## src/rtl/bcd_scan7.sv

```systemverilog
// Four-digit multiplexed seven-segment scan driver with frame-synchronous
// double buffering, leading-zero blanking and per-digit decimal points.
module bcd_scan7 #(
    parameter int SCAN_DIV = 4
) (
    input  logic        clk,
    input  logic        rst,
    input  logic        load,
    input  logic [15:0] bcd_in,
    input  logic [3:0]  dp_in,
    input  logic        blank_en,
    output logic [7:0]  seg,
    output logic [3:0]  an,
    output logic        frame_done
);

    localparam logic [15:0] PRE_MAX = 16'(SCAN_DIV - 1);

    logic [15:0] pre_q, pre_d;
    logic [1:0]  idx_q, idx_d;
    logic [15:0] shadow_bcd_q, shadow_bcd_d;
    logic [3:0]  shadow_dp_q, shadow_dp_d;
    logic [15:0] disp_bcd_q, disp_bcd_d;
    logic [3:0]  disp_dp_q, disp_dp_d;
    logic        pending_q, pending_d;
    logic [7:0]  seg_q, seg_d;
    logic [3:0]  an_q, an_d;
    logic        frame_done_q, frame_done_d;

    logic        step;
    logic        wrap;
    logic [3:0]  cur_digit;
    logic        cur_blank;
    logic        blank3, blank2, blank1;

    function automatic logic [6:0] decode7(input logic [3:0] d);
        logic [6:0] s;
        case (d)
            4'd0:    s = 7'h3F;
            4'd1:    s = 7'h06;
            4'd2:    s = 7'h5B;
            4'd3:    s = 7'h4F;
            4'd4:    s = 7'h66;
            4'd5:    s = 7'h6D;
            4'd6:    s = 7'h7D;
            4'd7:    s = 7'h07;
            4'd8:    s = 7'h7F;
            4'd9:    s = 7'h6F;
            default: s = 7'h40;
        endcase
        return s;
    endfunction

    always_comb begin
        step  = (pre_q == PRE_MAX);
        wrap  = step && (idx_q == 2'd3);
        pre_d = step ? 16'd0 : pre_q + 16'd1;
        idx_d = step ? idx_q + 2'd1 : idx_q;
        frame_done_d = wrap;

        shadow_bcd_d = shadow_bcd_q;
        shadow_dp_d  = shadow_dp_q;
        disp_bcd_d   = disp_bcd_q;
        disp_dp_d    = disp_dp_q;
        pending_d    = pending_q;
        if (load) begin
            shadow_bcd_d = bcd_in;
            shadow_dp_d  = dp_in;
            pending_d    = 1'b1;
        end
        // A load coinciding with the wrap bypasses the shadow and leaves nothing pending.
        if (wrap) begin
            if (load) begin
                disp_bcd_d = bcd_in;
                disp_dp_d  = dp_in;
            end else if (pending_q) begin
                disp_bcd_d = shadow_bcd_q;
                disp_dp_d  = shadow_dp_q;
            end
            pending_d = 1'b0;
        end
    end

    always_comb begin
        blank3 = blank_en && (disp_bcd_q[15:12] == 4'd0);
        blank2 = blank3 && (disp_bcd_q[11:8] == 4'd0);
        blank1 = blank2 && (disp_bcd_q[7:4] == 4'd0);
        case (idx_q)
            2'd0:    begin cur_digit = disp_bcd_q[3:0];   cur_blank = 1'b0;   end
            2'd1:    begin cur_digit = disp_bcd_q[7:4];   cur_blank = blank1; end
            2'd2:    begin cur_digit = disp_bcd_q[11:8];  cur_blank = blank2; end
            default: begin cur_digit = disp_bcd_q[15:12]; cur_blank = blank3; end
        endcase
        seg_d[6:0] = cur_blank ? 7'h00 : decode7(cur_digit);
        seg_d[7]   = disp_dp_q[idx_q];
        an_d       = 4'b0001 << idx_q;
    end

    always_ff @(posedge clk or posedge rst) begin
        if (rst) begin
            pre_q        <= '0;
            idx_q        <= '0;
            shadow_bcd_q <= '0;
            shadow_dp_q  <= '0;
            disp_bcd_q   <= '0;
            disp_dp_q    <= '0;
            pending_q    <= 1'b0;
            seg_q        <= '0;
            an_q         <= '0;
            frame_done_q <= 1'b0;
        end else begin
            pre_q        <= pre_d;
            idx_q        <= idx_d;
            shadow_bcd_q <= shadow_bcd_d;
            shadow_dp_q  <= shadow_dp_d;
            disp_bcd_q   <= disp_bcd_d;
            disp_dp_q    <= disp_dp_d;
            pending_q    <= pending_d;
            seg_q        <= seg_d;
            an_q         <= an_d;
            frame_done_q <= frame_done_d;
        end
    end

    assign seg        = seg_q;
    assign an         = an_q;
    assign frame_done = frame_done_q;

endmodule
```

## config.mk

```make
export PLATFORM = asap7
export DESIGN_NAME = bcd_scan7
export DESIGN_NICKNAME = d
export VERILOG_FILES = /design/src/rtl/bcd_scan7.sv
export SDC_FILE = /design/constraint.sdc
export NUM_CORES = 1
export LEC_CHECK = 0
export BUFFER_PORTS_ARGS = -buffer_cell BUFx3_ASAP7_75t_R
export CORE_ASPECT_RATIO = 1.4
export CORE_MARGIN = 1
export CORE_UTILIZATION = 25
export CORNER = BC
export CTS_CLUSTER_SIZE = 14
export DETAILED_ROUTE_END_ITERATION = 12
export MAX_ROUTING_LAYER = M5
export SLEW_MARGIN = 15
export SYNTH_ARGS = -nofsm -noshare
export SYNTH_HDL_FRONTEND = slang
export SYNTH_SLANG_ARGS = --single-unit
```

## constraint.sdc

```tcl
# times in ps, capacitances in fF
create_clock -name clk -period 300 [get_ports clk]
set_input_delay 15 -clock clk [delete_from_list [all_inputs] [get_ports clk]]
set_output_delay 15 -clock clk [all_outputs]
set_load 3 [all_outputs]
```

==> results.ini <==
[run_status]
status = complete, no violations

[clock_network]
clk_path_buf_depth = 2
cts-root-buf = BUFx4
tritoncts = done
numCtsBuffers = 9
cts.reportedPaths.clkPinSlew_ps = 19
cts_setup_buffers = 0
h-tree-depth = 3
cts.sinks = 72
clock_latency_ps = 48

[synth]
syn_avg_cell_area_um2 = 0.159
synth_top_cell_area_share_pct = 55.9
yosys.area.top_type = DFFASRHQNx1
async_flop_share_pct = 100
netlist_area_um2 = 48.8
yosysUniqueCellTypes = 30
synthTopCellsByArea = DFFASRHQNx1 56%, OA21x2 10%, NAND2x1 5.4%
synth-seq-cells = 72
syn_inst = 307
seq_area_frac_synth_pct = 55.9
ys_warn_count = 1
synthFlopType = DFFASRHQNx1

[timing]
setup_viol = 0
fin_tns_setup_ps = 0
period_needed_ps = 232
worst_clock_skew_ps = 4.03
rsz0062_at_grt = no
post-route-period-util_pct = 77.4
maxClockFrequency_mhz = 4310
holdWs_ps = 3.97
slew_headroom_pct = 49.3
hold_viol = 0
finalMaxSlewViolations = 0
tightest_slew_ps = 162

[floorplanning]
rows = 60
dieHeight_um = 18.5
ios = 37
dieArea_um2 = 256
die_w_um = 13.8
coreArea_um2 = 191
initial_utilization_pct = 25.6

[drt]
vias = 3122
firstDrtPassIters = 4
avgViaCountPerCell = 5.36
drc = 0
wl_per_cell_um = 1.47
wl_um = 856
first_iter_violations = 72
antenna_left = 0

[global_route]
grt.total_usage_pct = 5.65
grt_pass1_vias = 3125
grt_max_degree = 49
overflow = 0
grt_pass1_wl_um = 1440

[worst_hold_path]
hp-class = in -> reg

[power_and_ir_drop]
ir_drop_mv = 2.39
pwr-share-clk_pct = 39.0
combPwrFrac_pct = 18.0
internal-power_mw = 0.519
pwr-share-seq_pct = 43.0
power_switching_mw = 0.204
power.share.switching_pct = 28.2
powerDensity_nw_per_um2 = 11500
leakagePower_nw = 30.4

[setup_path]
worst_setup_path_end_kind = register
crit_arrival_ps = 265
startpoint_type = register
rrSetupSlack_ps = 68
required_ps = 333
crit_type = reg -> reg
crit_fanout = 20

[place]
hpwlAfterDp_um = 644
io_buffers = 36
place_congestion = 0.543

[final_layout]
area_growth_pct = 29.0
fin_nets = 481
antenna_cells = 0
final_cell_mix = 72 x DFFASRHQNx1, 72 x TIEHIx1, 49 x OA21x2, 41 x BUFx2, 37 x BUFx3
drive_gt1_share_pct = 44.8
num-fill-cells = 918
seqCellArea_um2 = 27.3
multiInputGateArea_um2 = 18.9

[run]
max_cap_violations = 0

==> final cells by class <==
cell class                 count  area share [%]
clock buffer                  13            2.75
clock inverter                 3           0.393
tap                          120            5.55
sequential                    72            43.3
tie                           72            5.00
multi-input combinational    185            30.0
timing repair buffer          80            10.3
inverter                      37            2.59
==> through the flow <==
step                      utilization, %  cells  cell area, µm²  setup WS [ps]  total power, mW
after floorplan                        -    378            51.9           87.0            0.411
after global placement              30.4    525            58.0           76.7            0.436
after detailed placement            30.4    525            58.0           73.4            0.437
after CTS                           33.0    581            62.9           70.1            0.728
after global routing                33.0    582            63.0           63.0            0.746
final                               33.0    582            63.0           67.9            0.723
==> worst max-delay path, cell delays in order, from the launching register on <==
cell and delay, ps:
DFFASRHQNx1 56, AND4x2 30, AND2x2 17, AND5x1 67
OR2x2 27, OA21x2 16
==> path summary, 6_finish.rpt <==
path | startpoint | endpoint | cells past startpoint
worst max-delay path | pre_q[5] | disp_bcd_q[5] | 5
worst min-delay path | bcd_in[8] | shadow_bcd_q[8] | 4
worst max register to register | pre_q[5] | disp_bcd_q[5] | 5
worst min register to register | pre_q[15] | pre_q[15] | 1
max in group asynchronous | rst | shadow_bcd_q[11] | 4
min in group asynchronous | rst | shadow_bcd_q[1] | 3
==> sequential cells by signal, summed over array words and instances, names as in the netlist <==
register      cells
seg               8
disp_dp_q         4
disp_bcd_q       16
frame_done        1
idx_q             2
pre_q            16
pending_q         1
shadow_dp_q       4
an                4
shadow_bcd_q     16
==> cells by family (layout without fill, tap and decap cells) <==
| kind of cell | count (synthesis) | count (layout) | synth area share, % |
|---|---|---|---|
| compound gates | 76 | 76 | 16.4 |
| buf+inv | 49 | 133 | 5.28 |
| simple gates | 97 | 97 | 18.4 |
| xor+xnor | 12 | 12 | 3.97 |
| other cells | 1 | 72 | 0.0896 |
| flops | 72 | 72 | 55.9 |
==> power by group through the flow <==
stage          sequential [mW]  clock (mW)  combinational, mW
3_3_place_gp             0.318           0              0.118
6_report                 0.311       0.282              0.130
4_1_cts                  0.311       0.286              0.130
5_1_grt                  0.312       0.297              0.137
2_1_floorplan            0.318           0             0.0927
3_5_place_dp             0.318           0              0.119
==> per-layer routing <==
metal  vias to the layer above  track usage [%]  wire length (µm)
M7                           -                -                 0
M6                           0                -                 0
M5                           0             1.69                33
M4                          33             1.32                36
M3                         107             9.60               470
M2                        1751             8.41               316
M1                        1231                -                 -
==> what timing repair did <==
action                                 in CTS  in global routing
resized for setup                           0                  0
endpoints found under the hold margin      40                  2
hold buffers                               40                  1
==> cell usage after synthesis, types with 2 or more instances <==
library cell / instances
DFFASRHQNx1: 72
OA21x2: 49
INVx1: 37
NAND2x1: 30
OR2x2: 24
OA211x2: 12
BUFx2: 10
NOR2x1: 10
XOR2x2: 10
AND2x2: 9
AO21x1: 6
OAI21x1: 6
AND5x1: 4
AND3x1: 3
AND4x1: 3
OR3x1: 3
OR4x1: 3
AOI21x1: 2
OR3x4: 2
OR5x1: 2
(Power assumes the default switching activity.)
